$ cat src/rtl/accum_pkg.sv
// ============================================================================
// Module      : accum_pkg
// Description : Shared types and widths for the accumulator control stage.
// Revision    : 1.0 - initial release
// ============================================================================
`default_nettype none

package accum_pkg;

    localparam int ACC_W  = 16;
    localparam int OPND_W = 8;

    typedef enum logic [1:0] {
        IDLE  = 2'd0,
        ACCUM = 2'd1,
        DONE  = 2'd2
    } accum_state_t;

endpackage : accum_pkg

`default_nettype wire

$ cat src/rtl/accumulator_control.sv
// ============================================================================
// Module      : accumulator_control
// Description : Burst accumulator FSM and storage around an external Adder.
// Revision    : 1.0 - initial release
// ============================================================================
`default_nettype none

module accumulator_control
    import accum_pkg::*;
#(
    parameter int BURST_LEN = 4,
    parameter int CNT_W     = $clog2(BURST_LEN + 1)
) (
    input  logic              clk,
    input  logic              reset_n,
    input  logic              enable,
    input  logic              clear,
    input  logic              in_valid,
    output logic              in_ready,
    input  logic [OPND_W-1:0] in_data,
    output logic [OPND_W-1:0] adder_operand,
    output logic [ACC_W-1:0]  adder_current,
    input  logic [ACC_W-1:0]  adder_sum,
    output logic              out_valid,
    input  logic              out_ready,
    output logic [ACC_W-1:0]  out_sum,
    output logic [CNT_W-1:0]  out_count,
    output logic              out_overflow
);

    localparam logic [CNT_W-1:0] C_LAST = CNT_W'(BURST_LEN);

    accum_state_t      state_q, state_d;
    logic [ACC_W-1:0]  acc_q, acc_d;
    logic [CNT_W-1:0]  cnt_q, cnt_d;
    logic              ovf_q, ovf_d;
    logic [CNT_W-1:0]  cnt_inc;

    assign cnt_inc = cnt_q + CNT_W'(1);

    always_ff @(posedge clk or negedge reset_n) begin
        if (!reset_n) begin
            state_q <= IDLE;
            acc_q   <= '0;
            cnt_q   <= '0;
            ovf_q   <= 1'b0;
        end else begin
            state_q <= state_d;
            acc_q   <= acc_d;
            cnt_q   <= cnt_d;
            ovf_q   <= ovf_d;
        end
    end

    // Handshake outputs depend on state and clear only, never on in_valid/out_ready.
    always_comb begin
        state_d   = state_q;
        acc_d     = acc_q;
        cnt_d     = cnt_q;
        ovf_d     = ovf_q;
        in_ready  = 1'b0;
        out_valid = 1'b0;

        if (clear) begin
            state_d = IDLE;
            acc_d   = '0;
            cnt_d   = '0;
            ovf_d   = 1'b0;
        end else begin
            case (state_q)
                IDLE: begin
                    if (enable) begin
                        state_d = ACCUM;
                    end
                end
                ACCUM: begin
                    in_ready = 1'b1;
                    if (in_valid) begin
                        acc_d = adder_sum;
                        cnt_d = cnt_inc;
                        // A wrapped modulo-2^16 sum is always smaller than the old total.
                        ovf_d = ovf_q | (adder_sum < acc_q);
                        if (cnt_inc == C_LAST) begin
                            state_d = DONE;
                        end
                    end
                end
                DONE: begin
                    out_valid = 1'b1;
                    if (out_ready) begin
                        acc_d   = '0;
                        cnt_d   = '0;
                        ovf_d   = 1'b0;
                        state_d = enable ? ACCUM : IDLE;
                    end
                end
                default: begin
                    state_d = IDLE;
                end
            endcase
        end
    end

    assign adder_operand = in_data;
    assign adder_current = acc_q;
    assign out_sum       = acc_q;
    assign out_count     = cnt_q;
    assign out_overflow  = ovf_q;

endmodule : accumulator_control

`default_nettype wire

$ cat config.mk
export PLATFORM = ihp-sg13g2
export DESIGN_NAME = accumulator_control
export DESIGN_NICKNAME = d
export VERILOG_FILES = /design/src/rtl/accum_pkg.sv /design/src/rtl/accumulator_control.sv
export SDC_FILE = /design/constraint.sdc
export NUM_CORES = 1
export LEC_CHECK = 0
export BUFFER_PORTS_ARGS = -buffer_cell sg13g2_buf_4
export CORE_UTILIZATION = 51
export CTS_CLUSTER_DIAMETER = 80
export DETAILED_ROUTE_END_ITERATION = 6
export GPL_ROUTABILITY_DRIVEN = 0
export PLACE_DENSITY = 0.87
export SLEW_MARGIN = 40
export SYNTH_ARGS = -nofsm -noshare
export SYNTH_HDL_FRONTEND = slang
export SYNTH_SLANG_ARGS = --single-unit
$ cat constraint.sdc
create_clock -name clk -period 1.6 [get_ports clk]
set_clock_uncertainty 0.2 [all_clocks]
set_input_delay 0.08 -clock clk [delete_from_list [all_inputs] [get_ports clk]]
set_output_delay 0.08 -clock clk [all_outputs]
set_load 0.005 [all_outputs]
* Yosys cells after proc, flatten, opt, wreduce, memory -nomap -nowiden
Index checks and enable logic that the tools add are counted.
Word-level totals: flip-flop bits (word level) 22
Cells by class: add/subtract/negate cells 1, $lt $le $gt $ge 1, eq/ne operators 7, mux-type cells 23, bitwise operators 1, reductions and logical operators 4
Operators with widths (number):
- 2-to-1 mux 16 bit | 3
- one-hot mux 16 bit (2 select lines) | 1
- < comparator 16 bit | 1
- != test 3 bit (second input constant) | 4
- 2-to-1 mux 2 bit | 5
- 2-to-1 mux 3 bit | 3
- 2-to-1 mux 1 bit | 8
- one-hot mux 2 bit (3 select lines) | 1
- one-hot mux 3 bit (2 select lines) | 1
- AND reduction 4 bit | 1
- adder 3 x 1 -> 3 bit (second input constant) | 1
- equality test 3 bit (second input constant) | 1
- AND reduction 3 bit | 1
- nonzero test 3 bit | 1
- equality test 2 x 1 -> 1 bit (second input constant) | 1
- equality test 2 bit (second input constant) | 1
- zero test 2 bit | 1
- one-hot mux 1 bit (2 select lines) | 1
- bitwise OR 1 bit | 1

* Depth between registers and ports, before layout
Gate-level depths: netlist (run 1).
depth after elaboration 6, gate-level depth with buffers 7, depth with buffers taken out 5

* Worst setup path after synthesis (run 1)
No wires, ideal clock.
kind register -> register, start point reg state_q[0], end point reg acc_q[15], in the netlist adder_current[15], library setup time 0.116 ns, arrival time 0.780 ns, data required time 1.284 ns, path slack 0.504 ns, cell stages (with the launch flop) 8, cell sequence dfrbpq_1 nor2b_2 nor2b_2 and2_2 buf_8 buf_16 a22oi_1 inv_1
On the way: longest elaborated chain between the ends 3, elaborated cells on any way between the ends 8, classes of those cells 4 x eq/ne; 2 x mux; 2 x reduce/logical
Ends and longest elaborated chain:
- start, declared | line accumulator_control.sv:33 | accum_state_t state_q, state_d;
- start signal, assigned | line accumulator_control.sv:48 | state_q <= state_d;
- equality test 2 bit / equality test 2 x 1 -> 1 bit (equally long branches) | line accumulator_control.sv:70 | case (state_q)
- != test 3 bit (no line) (tied with other cells)
- AND reduction 3 bit (no line) / 2-to-1 mux 16 bit (equally long branches)
- end signal, assigned | line accumulator_control.sv:44 | acc_q <= '0;
- end signal, assigned | line accumulator_control.sv:49 | acc_q <= acc_d;
- end, declared | line accumulator_control.sv:34 | logic [ACC_W-1:0] acc_q, acc_d;
Several ways; a longest one is shown, not always the timed one. A chain may end at the register's enable or synchronous reset.

* Final worst setup path (run 1)
start point in clear, end point reg acc_q[5], in the netlist adder_current[5]
On the way: longest elaborated chain between the ends 2, elaborated cells on any way between the ends 5, classes of those cells 2 x eq/ne; 1 x mux; 2 x reduce/logical
Ends and longest elaborated chain:
- start, declared | line accumulator_control.sv:17 | input logic clear,
- != test 3 bit (no line) / nonzero test 3 bit (equally long branches)
- AND reduction 3 bit (no line)
Several ways; a longest one is shown, not always the timed one.

==> impl_results.html, run 1 <==
<table>
<tr><th>Metric</th><th>Value</th></tr>
<tr><th colspan="2">Timing</th></tr>
<tr><td>Setup repair after global routing missed its margin</td><td>false</td></tr>
<tr><td>Share of the clock period used by the worst path</td><td>98.9%</td></tr>
<tr><td>Final worst path period need</td><td>1580 ps</td></tr>
<tr><td>Setup violators final</td><td>0</td></tr>
<tr><td>Slew headroom</td><td>91.2%</td></tr>
<tr><td>Number of hold violations in the final report</td><td>0</td></tr>
<tr><td>Final Max Slew Viols</td><td>0</td></tr>
<tr><td>Worst hold margin</td><td>141 ps</td></tr>
<tr><td>Transition at the pin with the smallest max-transition slack</td><td>between 200 and 250 ps</td></tr>
<tr><td>Final TNS setup</td><td>0 ps</td></tr>
<tr><td>Pins over their fanout limit</td><td>0</td></tr>
<tr><td>Final worst-path setup slack</td><td>around 18 ps</td></tr>
<tr><td>Peak Freq</td><td>between 600 and 700 MHz</td></tr>
<tr><th colspan="2">Power and ir drop</th></tr>
<tr><td>Clock network fraction of total power</td><td>16.1%</td></tr>
<tr><td>P_leak</td><td>86.3 nW</td></tr>
<tr><td>Internal power</td><td>0.959 mW</td></tr>
<tr><td>Net switching power</td><td>0.219 mW</td></tr>
<tr><td>Combinational group share of total power</td><td>approximately 18%</td></tr>
<tr><td>Overall power consumption</td><td>around 1.2 mW</td></tr>
<tr><td>Share of total power in sequential cells</td><td>66.2%</td></tr>
<tr><td>Ratio of total power to cell area</td><td>325 nW/um2</td></tr>
<tr><td>Switching part of the total</td><td>18.6%</td></tr>
<tr><td>Maximum vdd ir drop</td><td>3.01 mV</td></tr>
<tr><th colspan="2">Synth</th></tr>
<tr><td>Number of distinct library cell variants in the gate-level netlist after synthesis</td><td>28</td></tr>
<tr><td>Yosys warnings</td><td>1</td></tr>
<tr><td>Post-synthesis instance area</td><td>approximately 2400 um2</td></tr>
<tr><td>Most common cell in the netlist</td><td>sg13g2_inv_1</td></tr>
<tr><td>Post-Synthesis Mean Instance Area</td><td>between 10 and 15 um2</td></tr>
<tr><td>Net count of the mapped netlist</td><td>195</td></tr>
<tr><td>Largest area contributor in the netlist</td><td>sg13g2_dfrbpq_1</td></tr>
<tr><td>Area share of the leading cell type in the synthesized netlist</td><td>between 40 and 50%</td></tr>
<tr><td>Synth Instances</td><td>165</td></tr>
<tr><td>Post-synth top cells</td><td>sg13g2_inv_1 (26), sg13g2_buf_1 (24), sg13g2_dfrbpq_1 (22)</td></tr>
<tr><td>Ranking of synthesized cells by area</td><td>sg13g2_dfrbpq_1 (45%), sg13g2_a22oi_1 (8.1%), sg13g2_buf_1 (7.2%), sg13g2_inv_1 (5.9%), sg13g2_nand2b_1 (4.1%)</td></tr>
<tr><td>Seq/Total Area, Yosys</td><td>~45%</td></tr>
<tr><td>Main flop type after synthesis</td><td>sg13g2_dfrbpq_1</td></tr>
<tr><td>Post-synthesis sequential element count</td><td>22</td></tr>
<tr><th colspan="2">Clock network</th></tr>
<tr><td>Root buffer cell</td><td>sg13g2_buf_2</td></tr>
<tr><td>Reg clk slew, reported paths</td><td>70 ps</td></tr>
<tr><td>Clock buffer depth</td><td>2</td></tr>
<tr><td>Htree depth</td><td>2</td></tr>
<tr><td>Skew-Pair Late Insertion Delay</td><td>200 ps</td></tr>
<tr><td>Resized Gates After CTS</td><td>0</td></tr>
<tr><td>Number of sinks on the clock net</td><td>22</td></tr>
<tr><td>CTS tree</td><td>built</td></tr>
<tr><td>Clock buffers created by TritonCTS</td><td>5</td></tr>
<tr><th colspan="2">Routing</th></tr>
<tr><td>Iteration-0 DRC Markers</td><td>98</td></tr>
<tr><td>Routed wl Metal4</td><td>114 um</td></tr>
<tr><td>Number of iterations in the first detailed-routing pass</td><td>4</td></tr>
<tr><td>Average wire length per cell after detail routing</td><td>26.5 um</td></tr>
<tr><td>Final ANT Viol Nets</td><td>0</td></tr>
<tr><td>Vias per Instance</td><td>5.73</td></tr>
<tr><td>Metal3 routed WL</td><td>2800 um</td></tr>
<tr><td>Via count</td><td>1387</td></tr>
<tr><td>Wire length the detailed router placed on Metal2</td><td>3500 um</td></tr>
<tr><td>Drt total wl</td><td>about 6400 um</td></tr>
<tr><td>Residual DRC</td><td>0</td></tr>
<tr><th colspan="2">Final layout</th></tr>
<tr><td>Signed area change from the synthesized netlist to the final layout</td><td>49.9%</td></tr>
<tr><td>Fillcell total</td><td>about 160</td></tr>
<tr><td>Seq. cell area</td><td>~1100 um2</td></tr>
<tr><td>Count of nets after finishing</td><td>272</td></tr>
<tr><td>Area of combinational cells with multiple inputs</td><td>913 um2</td></tr>
<tr><td>Number of inserted diodes</td><td>0</td></tr>
<tr><td>Share of post-route cells with drive strength above 1</td><td>a little under 30%</td></tr>
<tr><td>Final cell utilization of the core</td><td>approximately 83%</td></tr>
<tr><th colspan="2">Setup path</th></tr>
<tr><td>Max Fanout on Critical Path</td><td>6</td></tr>
<tr><td>R2R depth</td><td>6</td></tr>
<tr><td>Crit end category</td><td>flop</td></tr>
<tr><td>Startpoint type of the worst setup path</td><td>input pin</td></tr>
<tr><td>Critical Setup Path Class</td><td>in2reg</td></tr>
<tr><td>Required @ worst endpoint</td><td>1500 ps</td></tr>
<tr><td>Worst Path Arrival</td><td>1480 ps</td></tr>
<tr><th colspan="2">Hold path</th></tr>
<tr><td>Path class of the lowest-slack min-delay path</td><td>reg2reg</td></tr>
<tr><td>Count of cells along the worst hold path</td><td>2</td></tr>
<tr><th colspan="2">Die</th></tr>
<tr><td>Ports placed on the boundary</td><td>76</td></tr>
<tr><td>Area of the die</td><td>approximately 11000 um2</td></tr>
<tr><td>Site row count</td><td>17</td></tr>
<tr><td>Initial core utilization</td><td>55.1%</td></tr>
<tr><td>Count of inserted tapcells</td><td>0</td></tr>
<tr><td>Die height</td><td>between 100 and 150 um</td></tr>
<tr><td>Standard cell core area</td><td>approximately 4400 um2</td></tr>
<tr><td>Die W</td><td>104 um</td></tr>
<tr><th colspan="2">Global routing</th></tr>
<tr><td>Pin count of the biggest net entering global routing</td><td>9</td></tr>
<tr><td>First-pass GRT wire length</td><td>10100 um</td></tr>
<tr><td>Combined global-route utilization of all metal layers</td><td>8.58%</td></tr>
<tr><td>Overflow left after global routing</td><td>0</td></tr>
<tr><td>Antenna violations before repair</td><td>0</td></tr>
<tr><td>Via count of the first global-routing pass</td><td>approximately 1400</td></tr>
<tr><th colspan="2">Placement</th></tr>
<tr><td>I/O Buffers</td><td>59</td></tr>
<tr><td>Half-perimeter wire length after detailed placement</td><td>between 4000 and 5000 um</td></tr>
<tr><td>Pre-CTS setup slack</td><td>approximately 260 ps</td></tr>
<tr><th colspan="2">Run status</th></tr>
<tr><td>Result of the run</td><td>finished, final reports clean</td></tr>
<tr><th colspan="2">Flow run</th></tr>
<tr><td># Max-Cap Violations</td><td>0</td></tr>
</table>
## state kept, by name (all words and copies together) (netlist names)
| signal | flops |
|---|---|
| out_count | 3 |
| adder_current | 16 |
| out_overflow | 1 |
| state_q | 2 |
## cells in the final DEF (no fill, tap or decap)
cell,netlist,layout
sg13g2_a21oi_1,4,4
sg13g2_a21oi_2,1,1
sg13g2_a221oi_1,4,4
sg13g2_a22oi_1,18,18
sg13g2_and2_1,3,3
sg13g2_and2_2,1,1
sg13g2_and4_1,1,1
sg13g2_buf_1,24,7
sg13g2_buf_2,0,5
sg13g2_buf_4,1,59
sg13g2_dfrbpq_1,22,22
sg13g2_dlygate4sd3_1,0,32
sg13g2_inv_1,26,28
sg13g2_mux2_1,1,1
sg13g2_nand2_1,6,6
sg13g2_nand2_2,1,1
sg13g2_nand2b_1,11,11
sg13g2_nand3_1,2,2
sg13g2_nand4_1,1,1
sg13g2_nor2_1,5,5
sg13g2_nor2b_1,8,8
sg13g2_nor2b_2,3,3
sg13g2_nor3_1,2,2
sg13g2_nor4_2,1,1
sg13g2_o21ai_1,11,11
sg13g2_or2_1,1,1
sg13g2_xnor2_1,1,1
sg13g2_xor2_1,3,3
## stage by stage
stage          cell area, um2  cells
2_1_floorplan            2410    165
3_3_place_gp             3040    203
3_5_place_dp             3040    203
4_1_cts                  3620    242
5_1_grt                  3620    242
6_report                 3620    242
## metal layers
metal / track usage, % / share of wire, % / vias up
Metal1: - / - / 696
Metal2: 23.3 / 55 / 659
Metal3: 12.5 / 44 / 32
Metal4: 0 / 1.8 / 0
Metal5: 0 / 0 / -
## cell type report
cell class / count / share of cell area (%)
repair buffers: 98 / 39.5
inverters: 26 / 3.91
clock inverters: 2 / 0.301
multi-input cells: 89 / 25.2
clock buffers: 5 / 1.25
flip-flops and latches: 22 / 29.8
## power groups by stage
stage | clock network, mW | logic [mW] | registers, mW
4_1_cts | 0.191 | 0.206 | 0.779
2_1_floorplan | 0 | 0.0766 | 0.789
3_3_place_gp | 0 | 0.149 | 0.792
3_5_place_dp | 0 | 0.154 | 0.794
5_1_grt | 0.216 | 0.224 | 0.779
6_report | 0.190 | 0.208 | 0.780
## critical path: stages
cell,delay [ps]
sg13g2_dlygate4sd3_1,360
sg13g2_buf_4,100
sg13g2_o21ai_1,200
sg13g2_and2_1,220
sg13g2_a22oi_1,100
sg13g2_dlygate4sd3_1,390
sg13g2_inv_1,30
## worst paths after layout
path,startpoint,end,slack [ps]
hold / removal,out_count[2],out_count[2],140
min in group asynchronous,reset_n,adder_current[13],250
setup / recovery,clear,adder_current[5],20
max in group asynchronous,reset_n,out_overflow,660
hold reg to reg,out_count[2],out_count[2],140
setup reg to reg,state_q[0],adder_current[5],70
## repair_timing
item                      4_1_cts  5_1_grt
setup buffers                   0        0
hold endpoints to repair       32        0
hold buffers                   32        0
## cell families after synthesis
| logic type | after synthesis | share of synthesized area (%) |
|---|---|---|
| flops | 22 | 44.7 |
| simple gates | 46 | 17.9 |
| compound gates | 38 | 16.7 |
| buf+inv | 54 | 17.5 |
| xor+xnor | 4 | 2.41 |
| mux | 1 | 0.752 |
(Power assumes the default switching activity.)
==> run 2: changes to the inputs <==
--- a/config.mk
+++ b/config.mk
@@ -6,11 +6,13 @@
 export NUM_CORES = 1
 export LEC_CHECK = 0
 export BUFFER_PORTS_ARGS = -buffer_cell sg13g2_buf_4
+export CORE_MARGIN = 24
 export CORE_UTILIZATION = 51
 export CTS_CLUSTER_DIAMETER = 80
 export DETAILED_ROUTE_END_ITERATION = 6
 export GPL_ROUTABILITY_DRIVEN = 0
 export PLACE_DENSITY = 0.87
+export REMOVE_ABC_BUFFERS = 1
 export SLEW_MARGIN = 40
 export SYNTH_ARGS = -nofsm -noshare
 export SYNTH_HDL_FRONTEND = slang
==> run 2 against run 1 <==
Clock power down 2%. Global-route usage down 1.3 points. Non-clock buffer count did not move. Critical path depth unchanged. Routed wire length rose by 15%. Sequential share of layout area shrank 0.075 points. Register-to-register slack improved by 60 ps. Die area up 27%. Via count is 2.1% higher. Power rose by 0.14%. Sequential power about the same. Critical endpoint is now adder_current[14]. Largest power group unchanged.
==> impl_results.html, run 2 (synthesized netlist as in run 1, its figures left out) <==
<table>
<tr><th>Metric</th><th>Value</th></tr>
<tr><th colspan="2">Power and ir drop</th></tr>
<tr><td>Combinational group share of total power</td><td>18.1%</td></tr>
<tr><td>P_leak</td><td>about 90 nW</td></tr>
<tr><td>Share of total power in sequential cells</td><td>66.1%</td></tr>
<tr><td>Switching part of the total</td><td>18.6%</td></tr>
<tr><td>Net switching power</td><td>0.219 mW</td></tr>
<tr><td>Ratio of total power to cell area</td><td>325 nW/um2</td></tr>
<tr><td>Clock network fraction of total power</td><td>15.8%</td></tr>
<tr><td>Internal power</td><td>~0.96 mW</td></tr>
<tr><td>Maximum vdd ir drop</td><td>3.22 mV</td></tr>
<tr><th colspan="2">Timing</th></tr>
<tr><td>Number of hold violations in the final report</td><td>0</td></tr>
<tr><td>Setup violators final</td><td>0</td></tr>
<tr><td>Final worst path period need</td><td>~1500 ps</td></tr>
<tr><td>Final TNS setup</td><td>0 ps</td></tr>
<tr><td>Pins over their fanout limit</td><td>0</td></tr>
<tr><td>Peak Freq</td><td>646 MHz</td></tr>
<tr><td>Final Max Slew Viols</td><td>0</td></tr>
<tr><td>Transition at the pin with the smallest max-transition slack</td><td>228 ps</td></tr>
<tr><td>Setup repair after global routing missed its margin</td><td>false</td></tr>
<tr><td>Share of the clock period used by the worst path</td><td>a little over nine tenths</td></tr>
<tr><td>Slew headroom</td><td>90.9%</td></tr>
<tr><th colspan="2">Hold path</th></tr>
<tr><td>Path class of the lowest-slack min-delay path</td><td>reg2reg</td></tr>
<tr><td>Count of cells along the worst hold path</td><td>2</td></tr>
<tr><th colspan="2">Global routing</th></tr>
<tr><td>Global-route track usage on Metal2</td><td>22.1%</td></tr>
<tr><td>First-pass GRT wire length</td><td>10800 um</td></tr>
<tr><td>Metal3 track demand over resource</td><td>between 8 and 9%</td></tr>
<tr><td>Overflow left after global routing</td><td>0</td></tr>
<tr><td>Antenna violations before repair</td><td>0</td></tr>
<tr><td>Pin count of the biggest net entering global routing</td><td>9</td></tr>
<tr><td>Via count of the first global-routing pass</td><td>1375</td></tr>
<tr><td>Most used routing layer</td><td>Metal2</td></tr>
<tr><td>Combined global-route utilization of all metal layers</td><td>7.31%</td></tr>
<tr><td>GR Layer Usage Metal4</td><td>0%</td></tr>
<tr><th colspan="2">Routing</th></tr>
<tr><td>Iteration-0 DRC Markers</td><td>roughly 150</td></tr>
<tr><td>Drt total wl</td><td>~7400 um</td></tr>
<tr><td>Residual DRC</td><td>0</td></tr>
<tr><td>Routed wl Metal4</td><td>214 um</td></tr>
<tr><td>Via count</td><td>1416</td></tr>
<tr><td>Wire length the detailed router placed on Metal2</td><td>4580 um</td></tr>
<tr><td>Final ANT Viol Nets</td><td>0</td></tr>
<tr><td>Average wire length per cell after detail routing</td><td>30.4 um</td></tr>
<tr><td>Vias per Instance</td><td>5.85</td></tr>
<tr><td>Metal3 routed WL</td><td>approximately 2600 um</td></tr>
<tr><td>Number of iterations in the first detailed-routing pass</td><td>4</td></tr>
<tr><th colspan="2">Final layout</th></tr>
<tr><td>Share of post-route cells with drive strength above 1</td><td>29.3%</td></tr>
<tr><td>Commonest non-fill, non-tap cells in the layout</td><td>sg13g2_buf_4 (59), sg13g2_dlygate4sd3_1 (33), sg13g2_inv_1 (28), sg13g2_dfrbpq_1 (22), sg13g2_a22oi_1 (18)</td></tr>
<tr><td>Count of nets after finishing</td><td>between 200 and 300</td></tr>
<tr><td>Max reg flops</td><td>16</td></tr>
<tr><td>Number of inserted diodes</td><td>0</td></tr>
<tr><td>Signed area change from the synthesized netlist to the final layout</td><td>50.3%</td></tr>
<tr><td>Final cell utilization of the core</td><td>82.2%</td></tr>
<tr><td>Commonest non-fill, non-tap cell in the layout</td><td>sg13g2_buf_4</td></tr>
<tr><th colspan="2">Die</th></tr>
<tr><td>Ports placed on the boundary</td><td>76</td></tr>
<tr><td>Count of inserted tapcells</td><td>0</td></tr>
<tr><td>Die W</td><td>117 um</td></tr>
<tr><td>Die height</td><td>117 um</td></tr>
<tr><td>Standard cell core area</td><td>4410 um2</td></tr>
<tr><td>Area of the die</td><td>between 10000 and 15000 um2</td></tr>
<tr><td>Initial core utilization</td><td>54.7%</td></tr>
<tr><td>Site row count</td><td>17</td></tr>
<tr><th colspan="2">Setup path</th></tr>
<tr><td>Required @ worst endpoint</td><td>1490 ps</td></tr>
<tr><td>R2R depth</td><td>6</td></tr>
<tr><td>Critical Setup Path Class</td><td>in2reg</td></tr>
<tr><td>Startpoint type of the worst setup path</td><td>input pin</td></tr>
<tr><td>Worst Path Arrival</td><td>1440 ps</td></tr>
<tr><td>Crit end category</td><td>flop</td></tr>
<tr><td>Max Fanout on Critical Path</td><td>6</td></tr>
<tr><th colspan="2">Clock network</th></tr>
<tr><td>Clock buffer depth</td><td>2</td></tr>
<tr><td>Reg clk slew, reported paths</td><td>70 ps</td></tr>
<tr><td>Skew-Pair Late Insertion Delay</td><td>200 ps</td></tr>
<tr><td>Number of sinks on the clock net</td><td>22</td></tr>
<tr><td>Clock buffers created by TritonCTS</td><td>5</td></tr>
<tr><td>Root buffer cell</td><td>sg13g2_buf_2</td></tr>
<tr><td>Post-CTS Setup Inserts</td><td>0</td></tr>
<tr><td>Htree depth</td><td>2</td></tr>
<tr><td>CTS tree</td><td>built</td></tr>
<tr><th colspan="2">Flow run</th></tr>
<tr><td># Max-Cap Violations</td><td>0</td></tr>
<tr><th colspan="2">Placement</th></tr>
<tr><td>Half-perimeter wire length after detailed placement</td><td>roughly 4900 um</td></tr>
<tr><td>I/O Buffers</td><td>59</td></tr>
<tr><th colspan="2">Run status</th></tr>
<tr><td>Result of the run</td><td>finished, final reports clean</td></tr>
</table>
## run 2: changes by cell type in the layout (fill, tap and decap cells not counted)
cell                  previous run  this run
sg13g2_buf_1                     7         6
sg13g2_dlygate4sd3_1            32        33
## run 2: final timing paths
path	startpoint	endpoint	slack (ps)
min in group asynchronous	reset_n	adder_current[7]	260
max in group asynchronous	reset_n	adder_current[13]	640
max	clear	adder_current[14]	50
min reg2reg	out_count[2]	out_count[2]	140
max reg2reg	state_q[0]	adder_current[15]	130
min	out_count[2]	out_count[2]	140
## run 2: worst max-delay path: stages
cell and delay [ps]:
sg13g2_dlygate4sd3_1 370, sg13g2_buf_4 100, sg13g2_o21ai_1 160, sg13g2_and2_1 210
sg13g2_a22oi_1 100, sg13g2_dlygate4sd3_1 390, sg13g2_inv_1 30
## run 2: per-layer routing
layer	vias to the layer above	part of all wire (%)
Metal2	677	62
Metal1	699	-
Metal3	40	35
Metal4	0	2.9
Metal5	-	0
## run 2: cell type report
class                   instances  area (um2)
fillers                       150         784
clock inverters                 2        10.9
clock buffers                   5        45.4
multi-input cells              89         913
flip-flops and latches         22        1080
inverters                      26         142
repair buffers                 98        1440
## run 2: power groups by stage
stage	Clock (mW)	Sequential (mW)	Combinational, mW
2_1_floorplan	0	0.791	0.0535
3_3_place_gp	0	0.792	0.151
3_5_place_dp	0	0.793	0.156
4_1_cts	0.188	0.779	0.210
5_1_grt	0.209	0.780	0.228
6_report	0.186	0.779	0.213
## run 2: per-stage QoR
step                instance area [um2]  hold slack [ps]  setup slack [ps]  total power [mW]  cells
global route                       3630              149              7.73              1.22    242
global placement                   3030            -39.9               378             0.943    202
floorplan                          2130            -67.3               468             0.844    137
CTS                                3630              139               100              1.18    242
detailed placement                 3030            -39.9               321             0.949    202
finish                             3630              136              51.7              1.18    242
## run 2: repair_timing
| action | in CTS | in global routing |
|---|---|---|
| endpoints found under the hold margin | 35 | 0 |
| resized for setup | 0 | 0 |
| hold buffers | 33 | 0 |
==> run 3: changes to the inputs <==
--- a/config.mk
+++ b/config.mk
@@ -5,13 +5,13 @@
 export SDC_FILE = /design/constraint.sdc
 export NUM_CORES = 1
 export LEC_CHECK = 0
-export BUFFER_PORTS_ARGS = -buffer_cell sg13g2_buf_4
 export CORE_MARGIN = 24
-export CORE_UTILIZATION = 51
+export CORE_UTILIZATION = 60
 export CTS_CLUSTER_DIAMETER = 80
 export DETAILED_ROUTE_END_ITERATION = 6
+export DONT_BUFFER_PORTS = 1
 export GPL_ROUTABILITY_DRIVEN = 0
-export PLACE_DENSITY = 0.87
+export PLACE_DENSITY = 0.76
 export REMOVE_ABC_BUFFERS = 1
 export SLEW_MARGIN = 40
 export SYNTH_ARGS = -nofsm -noshare
==> run 3 against run 2 <==
Non-clock buffer count shrank 61. Clock power about the same. Sequential cell count stayed put. Core utilization shrank 11 points. Global-route usage shrank 0.68 points. Power is 7.0% lower. Count of clock-buffer cells in the layout unchanged. Final area shrank 25%.
==> impl_results.html, run 3 (synthesized netlist as in run 1, its figures left out) <==
<table>
<tr><th>Metric</th><th>Value</th></tr>
<tr><th colspan="2">Run status</th></tr>
<tr><td>Result of the run</td><td>finished, final reports clean</td></tr>
<tr><th colspan="2">Final layout</th></tr>
<tr><td>Commonest non-fill, non-tap cells in the layout</td><td>sg13g2_dlygate4sd3_1 (30), sg13g2_inv_1 (28), sg13g2_dfrbpq_1 (22), sg13g2_a22oi_1 (18)</td></tr>
<tr><td>Commonest non-fill, non-tap cell in the layout</td><td>sg13g2_dlygate4sd3_1</td></tr>
<tr><td>Area of combinational cells with multiple inputs</td><td>913 um2</td></tr>
<tr><td>Final cell utilization of the core</td><td>71.2%</td></tr>
<tr><td>Seq. cell area</td><td>around 1100 um2</td></tr>
<tr><td>Number of inserted diodes</td><td>0</td></tr>
<tr><td>Count of nets after finishing</td><td>211</td></tr>
<tr><td>Max reg flops</td><td>16</td></tr>
<tr><td>Share of post-route cells with drive strength above 1</td><td>6.63%</td></tr>
<tr><td>Signed area change from the synthesized netlist to the final layout</td><td>13.1%</td></tr>
<tr><td>Fillcell total</td><td>about 180</td></tr>
<tr><th colspan="2">Die</th></tr>
<tr><td>Die W</td><td>111 um</td></tr>
<tr><td>Die height</td><td>111 um</td></tr>
<tr><td>Standard cell core area</td><td>around 3800 um2</td></tr>
<tr><td>Initial core utilization</td><td>63.0%</td></tr>
<tr><td>Ports placed on the boundary</td><td>76</td></tr>
<tr><td>Site row count</td><td>16</td></tr>
<tr><td>Area of the die</td><td>~12000 um2</td></tr>
<tr><td>Count of inserted tapcells</td><td>0</td></tr>
<tr><th colspan="2">Power and ir drop</th></tr>
<tr><td>Combinational group share of total power</td><td>11.9%</td></tr>
<tr><td>Net switching power</td><td>0.194 mW</td></tr>
<tr><td>Share of total power in sequential cells</td><td>71.4%</td></tr>
<tr><td>Maximum vdd ir drop</td><td>approximately 2.7 mV</td></tr>
<tr><td>Switching part of the total</td><td>17.7%</td></tr>
<tr><td>P_leak</td><td>86.6 nW</td></tr>
<tr><td>Ratio of total power to cell area</td><td>about 400 nW/um2</td></tr>
<tr><td>Clock network fraction of total power</td><td>16.7%</td></tr>
<tr><td>Internal power</td><td>0.902 mW</td></tr>
<tr><th colspan="2">Clock network</th></tr>
<tr><td>Resized Gates After CTS</td><td>0</td></tr>
<tr><td>Number of sinks on the clock net</td><td>22</td></tr>
<tr><td>Root buffer cell</td><td>sg13g2_buf_2</td></tr>
<tr><td>Clock buffer depth</td><td>2</td></tr>
<tr><td>Clock buffers created by TritonCTS</td><td>5</td></tr>
<tr><td>CTS tree</td><td>built</td></tr>
<tr><td>Reg clk slew, reported paths</td><td>60 ps</td></tr>
<tr><td>Post-CTS Setup Inserts</td><td>0</td></tr>
<tr><td>Skew-Pair Late Insertion Delay</td><td>200 ps</td></tr>
<tr><td>Htree depth</td><td>2</td></tr>
<tr><th colspan="2">Placement</th></tr>
<tr><td>I/O Buffers</td><td>0</td></tr>
<tr><td>Half-perimeter wire length after detailed placement</td><td>3680 um</td></tr>
<tr><th colspan="2">Routing</th></tr>
<tr><td>Drt total wl</td><td>5830 um</td></tr>
<tr><td>Final ANT Viol Nets</td><td>0</td></tr>
<tr><td>Number of iterations in the first detailed-routing pass</td><td>4</td></tr>
<tr><td>Vias per Instance</td><td>6.47</td></tr>
<tr><td>Average wire length per cell after detail routing</td><td>~32 um</td></tr>
<tr><td>Via count</td><td>1171</td></tr>
<tr><td>Residual DRC</td><td>0</td></tr>
<tr><td>Iteration-0 DRC Markers</td><td>97</td></tr>
<tr><th colspan="2">Timing</th></tr>
<tr><td>Final Max Slew Viols</td><td>0</td></tr>
<tr><td>Slew headroom</td><td>90.6%</td></tr>
<tr><td>Setup violators final</td><td>0</td></tr>
<tr><td>Peak Freq</td><td>705 MHz</td></tr>
<tr><td>Pins over their fanout limit</td><td>0</td></tr>
<tr><td>Share of the clock period used by the worst path</td><td>88.7%</td></tr>
<tr><td>Final TNS setup</td><td>0 ps</td></tr>
<tr><td>Final worst path period need</td><td>1420 ps</td></tr>
<tr><td>Setup repair after global routing missed its margin</td><td>false</td></tr>
<tr><td>Transition at the pin with the smallest max-transition slack</td><td>between 200 and 250 ps</td></tr>
<tr><td>Number of hold violations in the final report</td><td>0</td></tr>
<tr><th colspan="2">Setup path</th></tr>
<tr><td>Delay of the slowest cell on the worst path</td><td>410 ps</td></tr>
<tr><td>Crit end category</td><td>flop</td></tr>
<tr><td>Worst Path Arrival</td><td>1300 ps</td></tr>
<tr><td>Startpoint type of the worst setup path</td><td>flop</td></tr>
<tr><td>Gate family responsible for the most delay along the worst path</td><td>buffers and inverters</td></tr>
<tr><td>Critical Setup Path Class</td><td>reg2reg</td></tr>
<tr><td>Required @ worst endpoint</td><td>1480 ps</td></tr>
<tr><td>Total buffers and inverters traversed by the critical path</td><td>1</td></tr>
<tr><td>List of cells traversed by the critical path</td><td>nand2_1 &gt; nor2_1 &gt; nand2_1 &gt; a22oi_1 &gt; dlygate4sd3_1 &gt; nor2_1</td></tr>
<tr><td>Crit path max-delay cell type</td><td>sg13g2_dlygate4sd3_1</td></tr>
<tr><td>Max Fanout on Critical Path</td><td>3</td></tr>
<tr><td>Slack of the worst reg-to-reg path</td><td>180 ps</td></tr>
<tr><th colspan="2">Hold path</th></tr>
<tr><td>Path class of the lowest-slack min-delay path</td><td>in2reg</td></tr>
<tr><th colspan="2">Global routing</th></tr>
<tr><td>Pin count of the biggest net entering global routing</td><td>23</td></tr>
<tr><td>Combined global-route utilization of all metal layers</td><td>under 10%</td></tr>
<tr><td>Antenna violations before repair</td><td>0</td></tr>
<tr><td>First-pass GRT wire length</td><td>between 8000 and 9000 um</td></tr>
<tr><td>Via count of the first global-routing pass</td><td>between 1000 and 1500</td></tr>
<tr><td>Overflow left after global routing</td><td>0</td></tr>
<tr><th colspan="2">Flow run</th></tr>
<tr><td># Max-Cap Violations</td><td>0</td></tr>
</table>
[run 3: cell types whose count changed in the layout (fill, tap and decap cells not counted)]
cell,previous run,this run
sg13g2_buf_1,6,7
sg13g2_buf_4,59,0
sg13g2_dlygate4sd3_1,33,30
[run 3: area by class of cell]
cell class	count	area share, %
timing repair buffer	37	19.8
clock inverter	2	0.399
inverter	26	5.19
sequential	22	39.5
clock buffer	5	1.66
multi-input combinational	89	33.4
[run 3: metal layers]
metal   track usage (%)  share of wire [%]  wire length [um]
Metal5                0              0.051                 3
Metal3             9.52                 42              2460
Metal2             18.0                 56              3280
Metal4           0.0771                1.4                83
[run 3: power groups by stage]
stage	sequential, mW	combinational, mW	clock [mW]
floorplan	0.791	0.0535	0
global placement	0.797	0.0635	0
detailed placement	0.798	0.0667	0
CTS	0.783	0.126	0.190
global route	0.783	0.141	0.216
finish	0.782	0.130	0.183
[run 3: path summary, 6_finish.rpt]
kind | startpoint | endpoint | depth (start not counted)
setup / recovery | out_count[1] | state_q[0] | 6
hold / removal | adder_sum[8] | out_overflow | 5
setup reg to reg | out_count[1] | state_q[0] | 6
hold reg to reg | out_count[2] | out_count[2] | 2
max in group asynchronous | reset_n | adder_current[7] | 2
min in group asynchronous | reset_n | adder_current[4] | 2
[run 3: tightest hold or removal path, delay by kind of cell]
| family | cells | cell delay (ps) |
|---|---|---|
| AO/OA/AOI/OAI | 3 | 240 |
| buffers and inverters | 1 | 30 |
| AND/OR/NAND/NOR | 1 | 30 |
[run 3: timing repair]
action                                  CTS  global route
endpoints found under the setup margin    0             0
hold endpoints to repair                 54             0
hold buffers                             30             0
[run 3: metrics by stage]
step / instance area [um2] / hold WS (ps) / setup slack, ps / total power [mW] / instances
floorplan: 2130 / -67.3 / 468 / 0.844 / 137
global placement: 2160 / -62.2 / 366 / 0.860 / 141
detailed placement: 2160 / -61.2 / 306 / 0.864 / 141
CTS: 2710 / 3.95 / 228 / 1.10 / 178
global route: 2730 / 2.62 / 105 / 1.14 / 181
finish: 2730 / 15.4 / 181 / 1.10 / 181
